### src/rtl/nonrestoring_divider.sv
// -----------------------------------------------------------------------------
// nonrestoring_divider
//
// Sequential unsigned divider using the non-restoring algorithm. One quotient
// bit is produced per clock; a final FIX cycle corrects a negative partial
// remainder.
//
// Timeline for a start accepted at edge T:
//   cycles T+1 .. T+WIDTH : CALC (one iteration per cycle)
//   cycle  T+WIDTH+1      : FIX  (remainder correction)
//   cycle  T+WIDTH+2      : DONE (done pulses, results valid)
// The next start can be accepted at the edge that ends the DONE cycle's
// successor (IDLE), giving one division per WIDTH+3 cycles back to back.
//
// Optional feature macro: DIV_ZERO_CHECK_EN
//   defined   : a zero divisor is detected at accept time and the divider
//               jumps straight to DONE (done at T+1, div_by_zero=1).
//   undefined : no detection logic; a zero divisor runs the normal sequence
//               and naturally yields quotient=all ones, remainder=dividend;
//               div_by_zero is tied low.
//
// Ports:
//   clk          in   clock, rising edge
//   rst          in   synchronous active-high reset (priority over start)
//   start        in   division request, sampled only in IDLE
//   dividend     in   WIDTH-bit unsigned dividend, captured on accept
//   divisor      in   WIDTH-bit unsigned divisor, captured on accept
//   busy         out  high while in CALC or FIX
//   done         out  one-cycle pulse when results become valid
//   quotient     out  registered WIDTH-bit quotient
//   remainder    out  registered WIDTH-bit remainder
//   div_by_zero  out  registered divide-by-zero flag
// -----------------------------------------------------------------------------
module nonrestoring_divider #(
  parameter int WIDTH = 8
) (
  input  logic             clk,
  input  logic             rst,
  input  logic             start,
  input  logic [WIDTH-1:0] dividend,
  input  logic [WIDTH-1:0] divisor,
  output logic             busy,
  output logic             done,
  output logic [WIDTH-1:0] quotient,
  output logic [WIDTH-1:0] remainder,
  output logic             div_by_zero
);

  localparam int CNT_W = $clog2(WIDTH + 1);

  typedef enum logic [1:0] {
    S_IDLE,
    S_CALC,
    S_FIX,
    S_DONE
  } state_t;

  state_t                  r_state;
  logic signed [WIDTH:0]   r_p;     // partial remainder, two's complement
  logic [WIDTH-1:0]        r_aq;    // dividend bits shift out of the top, quotient bits in at the bottom
  logic [WIDTH-1:0]        r_d;     // captured divisor
  logic [CNT_W-1:0]        r_cnt;
  logic                    r_busy;
  logic                    r_done;
  logic [WIDTH-1:0]        r_quo;
  logic [WIDTH-1:0]        r_rem;

  logic signed [WIDTH:0]   w_shift;
  logic signed [WIDTH:0]   w_step;
  logic signed [WIDTH:0]   w_fix;
  logic [WIDTH:0]          w_dext;

  // Single WIDTH+1-bit adder: sub=1 inverts the operand and injects carry-in,
  // so the same hardware performs a+b or a-b.
  function automatic logic signed [WIDTH:0] addsub(
    input logic signed [WIDTH:0] a,
    input logic [WIDTH:0]        b,
    input logic                  sub
  );
    logic [WIDTH:0] b_m;
    logic [WIDTH:0] sum;
    b_m = b ^ {(WIDTH+1){sub}};
    sum = $unsigned(a) + b_m + {{WIDTH{1'b0}}, sub};
    return $signed(sum);
  endfunction

  assign w_dext  = {1'b0, r_d};
  // Shift the next dividend bit into P; the MSB lost here is recovered by
  // modular arithmetic because the add/sub result always fits in range.
  assign w_shift = $signed({r_p[WIDTH-1:0], r_aq[WIDTH-1]});
  // Sign of the previous P chooses subtract (P>=0) or add (P<0).
  assign w_step  = addsub(w_shift, w_dext, ~r_p[WIDTH]);
  assign w_fix   = r_p[WIDTH] ? addsub(r_p, w_dext, 1'b0) : r_p;

`ifdef DIV_ZERO_CHECK_EN
  logic r_dbz;
  logic w_zero;
  assign w_zero      = (divisor == '0);
  assign div_by_zero = r_dbz;
`else
  assign div_by_zero = 1'b0;
`endif

  always_ff @(posedge clk) begin
    if (rst) begin
      r_state <= S_IDLE;
      r_p     <= '0;
      r_aq    <= '0;
      r_d     <= '0;
      r_cnt   <= '0;
      r_busy  <= 1'b0;
      r_done  <= 1'b0;
      r_quo   <= '0;
      r_rem   <= '0;
`ifdef DIV_ZERO_CHECK_EN
      r_dbz   <= 1'b0;
`endif
    end else begin
      case (r_state)
        S_IDLE: begin
          r_done <= 1'b0;
          if (start) begin
            r_d   <= divisor;
            r_aq  <= dividend;
            r_p   <= '0;
            r_cnt <= CNT_W'(WIDTH);
`ifdef DIV_ZERO_CHECK_EN
            if (w_zero) begin
              r_state <= S_DONE;
              r_done  <= 1'b1;
              r_quo   <= '1;
              r_rem   <= dividend;
              r_dbz   <= 1'b1;
            end else begin
              r_state <= S_CALC;
              r_busy  <= 1'b1;
            end
`else
            r_state <= S_CALC;
            r_busy  <= 1'b1;
`endif
          end
        end

        S_CALC: begin
          r_p   <= w_step;
          // Quotient bit is the inverted sign of the new partial remainder.
          r_aq  <= {r_aq[WIDTH-2:0], ~w_step[WIDTH]};
          r_cnt <= r_cnt - CNT_W'(1);
          if (r_cnt == CNT_W'(1)) begin
            r_state <= S_FIX;
          end
        end

        S_FIX: begin
          r_p     <= w_fix;
          r_quo   <= r_aq;
          r_rem   <= w_fix[WIDTH-1:0];
          r_done  <= 1'b1;
          r_busy  <= 1'b0;
          r_state <= S_DONE;
`ifdef DIV_ZERO_CHECK_EN
          r_dbz   <= 1'b0;
`endif
        end

        S_DONE: begin
          r_done  <= 1'b0;
          r_state <= S_IDLE;
        end

        default: begin
          r_state <= S_IDLE;
          r_busy  <= 1'b0;
          r_done  <= 1'b0;
        end
      endcase
    end
  end

  assign busy      = r_busy;
  assign done      = r_done;
  assign quotient  = r_quo;
  assign remainder = r_rem;

endmodule

### config.mk
export PLATFORM = asap7
export DESIGN_NAME = nonrestoring_divider
export DESIGN_NICKNAME = d
export VERILOG_FILES = /design/src/rtl/nonrestoring_divider.sv
export SDC_FILE = /design/constraint.sdc
export NUM_CORES = 1
export LEC_CHECK = 0
export CORE_MARGIN = 0.75
export CORE_UTILIZATION = 30
export CORNER = BC
export DETAILED_ROUTE_END_ITERATION = 8
export DONT_BUFFER_PORTS = 1
export GPL_TIMING_DRIVEN = 0
export PLACE_DENSITY = 0.45
export SLEW_MARGIN = 30
export SYNTH_ARGS = -nofsm -noshare
export SYNTH_HDL_FRONTEND = slang
export SYNTH_SLANG_ARGS = --single-unit
### constraint.sdc
# times in ps, capacitances in fF
create_clock -name clk -period 253 [get_ports clk]
set_input_delay 0 -clock clk [delete_from_list [all_inputs] [get_ports clk]]
set_output_delay 0 -clock clk [all_outputs]
set_load 0.5 [all_outputs]
==> flow_metrics.py, run 1 <==
metrics = {
    "setup_path": {
        "worst_r2r_path_depth": 12,
        "path_cells": "BUFx6f, XOR2x2, INVx2, FAx1, OR2x2, MAJx2, OA21x2, OAI21x1, OR4x1, AND3x2, BUFx3, AOI21x1",
        "rrSetupSlack_ps": -7,
        "cp_slowest_stage_delay_ps": 43,
        "slowest_stage": "DFFHQNx1",
        "cp_data_required_time_ps": 289,
        "crit_arrival_ps": 296,
        "critPathKind": "register to register",
        "critPathLaunchType": "register",
        "r2r_end": "r_p[8]$_SDFFE_PP0P_",
        "crit_fanout": 5,
        "rr_startpoint": "r_p[8]$_SDFFE_PP0P_",
        "end_kind": "register",
    },
    "place": {
        "port_buffers": 0,
        "place_congestion": 0.557,
        "dp_hpwl_um": 857,
    },
    "worst_hold_path": {
        "worst_hold_path_type": "input pin to register",
        "min-delay-start": "rst",
        "min_to": "r_p[6]$_SDFFE_PP0P_",
        "holdPathStages": 5,
    },
    "pwr": {
        "p_per_area_mw_per_mm2": 23500,
        "leakagePower_nw": 39.0,
        "vdd_ir_drop_max_mv": 4.10,
        "p_total_mw": 1.42,
    },
    "final_layout": {
        "layout_common_cells": "92 x BUFx2, 49 x DFFHQNx1, 39 x OA211x2",
        "drive_gt1_share_pct": 53.4,
        "antenna_cells": 0,
        "nets": 499,
        "mostFrequentLayoutCell": "BUFx2",
        "postLayoutCoreUtil_pct": 35.8,
        "syn2layout_area_growth_pct": 17.8,
    },
    "clock_tree": {
        "numCtsBuffers": 5,
        "clockBufferDepth": 2,
        "clk_pin_slew_ps": 24,
        "htree_levels": 2,
        "clock-root-buffer": "BUFx4",
        "cts_tree": "built",
        "clock_sinks": 49,
        "clkLatencyLatePin_ps": 47,
    },
    "job": {
        "maxCapViolCount": 0,
    },
    "floorplan": {
        "die_area_um2": 212,
        "core_um2": 169,
        "die_x_um": 14.6,
        "chipHeight_um": 14.6,
        "num_rows": 48,
        "start_util_pct": 30.4,
        "ios": 38,
    },
    "synth": {
        "yosysUniqueCellTypes": 42,
        "synth_top_area_cell": "DFFHQNx1",
        "syn-num-nets": 420,
        "synth_seq_cells": 49,
        "yosys_warnings": 1,
        "synth_area_um2": 51.2,
        "syn_inst": 399,
        "syn_avg_cell_area_um2": 0.128,
        "synth_area_leaders": "DFFHQNx1 28%, OA211x2 8.9%, NAND2x1 5.5%, XNOR2x2 5.3%, AOI211x1 4.1%",
        "yosysSeqAreaShare_pct": 27.9,
        "synth_top_area_share_pct": 27.9,
    },
    "routing": {
        "drt-initial-drc-count": 66,
        "wl_m4_um": 79,
        "drt_wl_total_um": 1210,
        "wl_m3_um": 582,
        "m2_length_um": 529,
        "vias_per_cell": 6.71,
        "drc_errors": 0,
        "wl_per_cell_um": 2.11,
        "final_antenna_net_count": 0,
        "vias": 3856,
        "dr.pass1.iters": 4,
    },
    "global_route": {
        "grt_max_degree": 18,
        "grt_pass1_vias": 3613,
        "overflow": 0,
        "gr-usage-all-layers_pct": 7.08,
        "grt_pass1_wl_um": 1860,
    },
    "sta": {
        "skew_ps": 3.23,
        "tightest_slew_ps": 57.0,
        "post-route-period-util_pct": 103,
        "finalWorstSetupSlack_ps": -6.76,
        "fin_tns_setup_ps": -16.0,
        "relSlewSlack_pct": 82.2,
        "final_period_minus_worst_setup_slack_ps": 260,
        "grt_setup_unrepaired": "true",
        "hold_viol_final": 0,
        "setup_viol": 3,
        "fmax_mhz": 3850,
        "slew_viol_final": 0,
    },
    "status": {
        "violations": "setup timing",
        "status": "finished, violations left",
    },
}
how the worst max path moves through the flow:
stage	start	end	slack [ps]	depth (start not counted)
3_3_place_gp	r_p[8]$_SDFFE_PP0P_	r_aq[0]$_SDFFE_PP0P_	-23	11
6_report	r_p[8]$_SDFFE_PP0P_	r_p[8]$_SDFFE_PP0P_	-7	12
2_1_floorplan	r_p[8]$_SDFFE_PP0P_	r_aq[0]$_SDFFE_PP0P_	-9	11
3_5_place_dp	r_p[8]$_SDFFE_PP0P_	r_aq[0]$_SDFFE_PP0P_	-23	11
4_1_cts	r_p[8]$_SDFFE_PP0P_	r_aq[0]$_SDFFE_PP0P_	-8	11
5_1_grt	r_p[8]$_SDFFE_PP0P_	r_aq[0]$_SDFFE_PP0P_	-16	11
synthesized netlist by cell type (all sizes together):
library cell  instances
DFFHQN               49
OA211                39
INV                  37
BUF                  33
NAND2                32
AND2                 21
AO21                 21
XNOR2                18
OR2                  16
OA21                 15
OR3                  15
XOR2                 14
AOI211               12
NOR2                 11
AOI21                10
AND3                  8
OAI21                 7
MAJ                   6
AND4                  4
OR4                   4
AO221                 3
AOI221                3
NAND3                 3
OA22                  3
OA31                  3
AO31                  2
FA                    2
NOR3                  2
AO32                  1
AO33                  1
OA221                 1
OA222                 1
OR5                   1
TIELO                 1
sequential cells by signal, summed over array words and instances (netlist names):
signal	flops
r_cnt	4
quotient	8
r_state	2
r_p	9
r_d	8
done	1
busy	1
remainder	8
r_aq	8
per-layer routing:
layer	share of wire [%]	track usage (%)
M7	0	0
M6	0	0
M5	1.7	1.35
M4	6.5	2.18
M3	48	14.2
M2	44	16.5
cell type report:
class | instances | area, um2
timing repair buffer | 72 | 5.34
sequential | 49 | 14.3
tap | 96 | 2.80
multi-input combinational | 279 | 32.5
clock inverter | 3 | 0.321
tie | 1 | 0.0437
inverter | 37 | 1.63
buffer | 33 | 2.89
clock buffer | 5 | 0.510
fill | 849 | 108
power by group:
part           total (mW)  switching, mW  internal (mW)  leakage (nW)
combinational       0.852          0.396          0.456          30.4
clock               0.178          0.119         0.0588         0.641
sequential          0.390         0.0321          0.358          7.95
logic make-up (layout without fill, tap and decap cells):
| logic type | count (synthesis) | count (layout) | share of synthesized area, % |
|---|---|---|---|
| buf+inv | 70 | 150 | 8.68 |
| xor+xnor | 32 | 32 | 10.1 |
| compound gates | 122 | 122 | 29.8 |
| flops | 49 | 49 | 27.9 |
| fa+ha+maj | 8 | 8 | 2.33 |
| simple gates | 117 | 117 | 21.1 |
| other cells | 1 | 1 | 0.0854 |
stage by stage:
step,cells,cell area (um2),setup slack (ps),hold slack [ps]
after floorplan,399,51.2,-9.32,11.1
after global placement,495,54.0,-22.6,11.2
after detailed placement,495,54.0,-23.0,11.3
after CTS,574,60.2,-7.78,1.83
after global routing,575,60.3,-15.6,2.88
final,575,60.3,-6.76,1.64
critical path: cells and delay by family (launching register included):
family,cells,cell delay (ps)
fa+ha+maj,2,39
buf+inv,3,36
flops,1,43
xor+xnor,1,26
simple gates,3,61
compound gates,3,41
what timing repair did:
| item | in CTS | in global routing |
|---|---|---|
| hold buffers | 66 | 0 |
| endpoints found under the setup margin | 4 | 4 |
| setup buffers | 5 | 1 |
| endpoints found under the hold margin | 32 | 0 |
| gates resized for setup | 1 | 2 |
| pin swaps | 5 | 3 |
Note: power is estimated with default switching activity, not from simulation.
==> inputs of run 2 (changes only) <==
--- a/config.mk
+++ b/config.mk
@@ -6,12 +6,13 @@
 export NUM_CORES = 1
 export LEC_CHECK = 0
 export CORE_MARGIN = 0.75
-export CORE_UTILIZATION = 30
+export CORE_UTILIZATION = 47
 export CORNER = BC
 export DETAILED_ROUTE_END_ITERATION = 8
 export DONT_BUFFER_PORTS = 1
 export GPL_TIMING_DRIVEN = 0
-export PLACE_DENSITY = 0.45
+export PLACE_DENSITY = 0.64
+export SETUP_SLACK_MARGIN = 30.0
 export SLEW_MARGIN = 30
 export SYNTH_ARGS = -nofsm -noshare
 export SYNTH_HDL_FRONTEND = slang
==> flow_metrics.py, run 2 (synthesis gave the netlist of run 1 again) <==
metrics = {
    "global_route": {
        "grt_pass1_vias": 3681,
        "grt_max_degree": 17,
        "grt_pass1_wl_um": 1780,
        "gr-usage-all-layers_pct": 10.1,
        "overflow": 0,
    },
    "place": {
        "placed_area_um2": 53.5,
        "dp_hpwl_um": 778,
        "pre_cts_ws_ps": -21.4,
        "place_congestion": 0.548,
        "port_buffers": 0,
    },
    "floorplan": {
        "ios": 38,
        "num_rows": 38,
        "die_area_um2": 143,
        "chipHeight_um": 11.9,
        "start_util_pct": 47.9,
        "core_um2": 107,
        "die_x_um": 11.9,
    },
    "routing": {
        "drt_wl_total_um": 1120,
        "wl_per_cell_um": 1.98,
        "final_antenna_net_count": 0,
        "drt-initial-drc-count": 88,
        "drc_errors": 0,
        "vias": 3862,
        "vias_per_cell": 6.81,
        "dr.pass1.iters": 3,
    },
    "pwr": {
        "swShare_pct": 36.1,
        "p_per_area_mw_per_mm2": 24700,
        "p_total_mw": 1.53,
        "leakagePower_nw": 41.6,
        "internal_power_mw": 0.976,
        "vdd_ir_drop_max_mv": 6.73,
        "pwr-share-seq_pct": 25.5,
        "power_frac_comb_pct": 60.0,
        "clkPwrFrac_pct": 14.5,
        "p_switching_mw": 0.551,
    },
    "clock_tree": {
        "clockBufferDepth": 2,
        "cts_tree": "built",
        "clkLatencyLatePin_ps": 46,
        "clk_pin_slew_ps": 38,
        "clock-root-buffer": "BUFx2",
        "clock_sinks": 49,
        "numCtsBuffers": 5,
        "htree_levels": 2,
    },
    "setup_path": {
        "end_kind": "register",
        "crit_arrival_ps": 293,
        "critPathKind": "register to register",
        "critPathLaunchType": "register",
        "crit_fanout": 5,
        "cp_data_required_time_ps": 289,
    },
    "final_layout": {
        "finalInstanceArea_um2": 61.8,
        "mostFrequentLayoutCell": "BUFx2",
        "top_register": "r_p",
        "largest_register_ffs": 9,
        "n_fill_cell": 585,
        "layout_common_cells": "90 x BUFx2, 49 x DFFHQNx1, 39 x OA211x2",
        "drive_gt1_share_pct": 55.0,
        "antenna_cells": 0,
        "syn2layout_area_growth_pct": 20.6,
        "nets": 511,
    },
    "sta": {
        "grt_setup_unrepaired": "true",
        "relSlewSlack_pct": 82.5,
        "final_period_minus_worst_setup_slack_ps": 257,
        "skew_ps": 4.39,
        "finalWorstSetupSlack_ps": -3.79,
        "hold_viol_final": 0,
        "post-route-period-util_pct": 101,
        "fmax_mhz": 3890,
        "tightest_slew_ps": 55.9,
        "slew_viol_final": 0,
        "setup_viol": 3,
    },
    "job": {
        "maxCapViolCount": 0,
    },
    "status": {
        "status": "finished, violations left",
        "violations": "setup timing",
    },
    "worst_hold_path": {
        "worst_hold_path_type": "input pin to register",
    },
}
## run 2: cell count changes in the layout (fill, tap and decap cells not counted), moves of 2 or more
cell / previous run / this run
BUFx6f: 3 / 8
BUFx2: 92 / 90
INVx5: 2 / 0
BUFx3: 8 / 22
BUFx4: 5 / 0
## run 2: layout make-up
class | instances | area (um2) | area share, %
flip-flops and latches | 49 | 14.3 | 23.1
repair buffers | 84 | 6.66 | 10.8
clock inverters | 1 | 0.117 | 0.189
clock buffers | 7 | 1.04 | 1.68
plain buffers | 33 | 3.00 | 4.86
well taps | 76 | 2.22 | 3.59
tie cells | 1 | 0.0437 | 0.0708
multi-input cells | 279 | 32.8 | 53.0
inverters | 37 | 1.65 | 2.67
## run 2: path summary, 6_finish.rpt
check                  startpoint                   end  slack [ps]  depth (start not counted)
max           r_p[8]$_SDFFE_PP0P_   r_p[8]$_SDFFE_PP0P_          -4                         12
min                           rst   r_p[6]$_SDFFE_PP0P_           1                          5
max reg2reg   r_p[8]$_SDFFE_PP0P_   r_p[8]$_SDFFE_PP0P_          -4                         12
min reg2reg  r_aq[1]$_SDFFE_PP0P_  r_aq[1]$_SDFFE_PP0P_          46                          1
## run 2: what timing repair did
item / 4_1_cts / 5_1_grt
pin swaps: 35 / 12
gates resized for setup: 9 / 7
hold buffers: 61 / 0
hold endpoints to repair: 33 / 0
setup buffers: 19 / 3
endpoints found under the setup margin: 11 / 13
cloned: 0 / 1
## run 2: critical path, stage by stage (launching register included)
cell and delay, ps:
DFFHQNx1 46, BUFx6f 17, XOR2x2 26, INVx2 6, FAx1 19, OR2x2 20, MAJx2 16, OA21x2 22
OAI21x1 11, OR4x1 26, AND3x1 14, BUFx3 14, AOI21x1 9
## run 2: metal layers
metal / track usage (%) / wire [um] / up-vias
M1: - / - / 1553
M5: 1.88 / 18 / 0
M7: 0 / 0 / -
M2: 23.6 / 455 / 2099
M3: 20.7 / 562 / 187
M4: 2.96 / 87 / 23
M6: 0 / 0 / 0
## run 2: power groups by stage
stage	combinational (mW)	clock, mW	sequential (mW)
after floorplan	0.711	0	0.398
after global placement	0.769	0	0.402
after detailed placement	0.773	0	0.402
after CTS	0.881	0.223	0.390
after global routing	0.949	0.232	0.393
final	0.916	0.222	0.390
## run 2: per-stage QoR
step           instances  hold WS (ps)  utilization (%)  setup TNS [ps]
6_report             567          1.41             57.8           -8.00
5_1_grt              567          1.22             57.8           -36.6
4_1_cts              563         0.234             57.2           -4.05
3_5_place_dp         475          11.3             50.0           -55.5
3_3_place_gp         475          11.2             50.0           -47.2
2_1_floorplan        399          11.1                -           -14.6
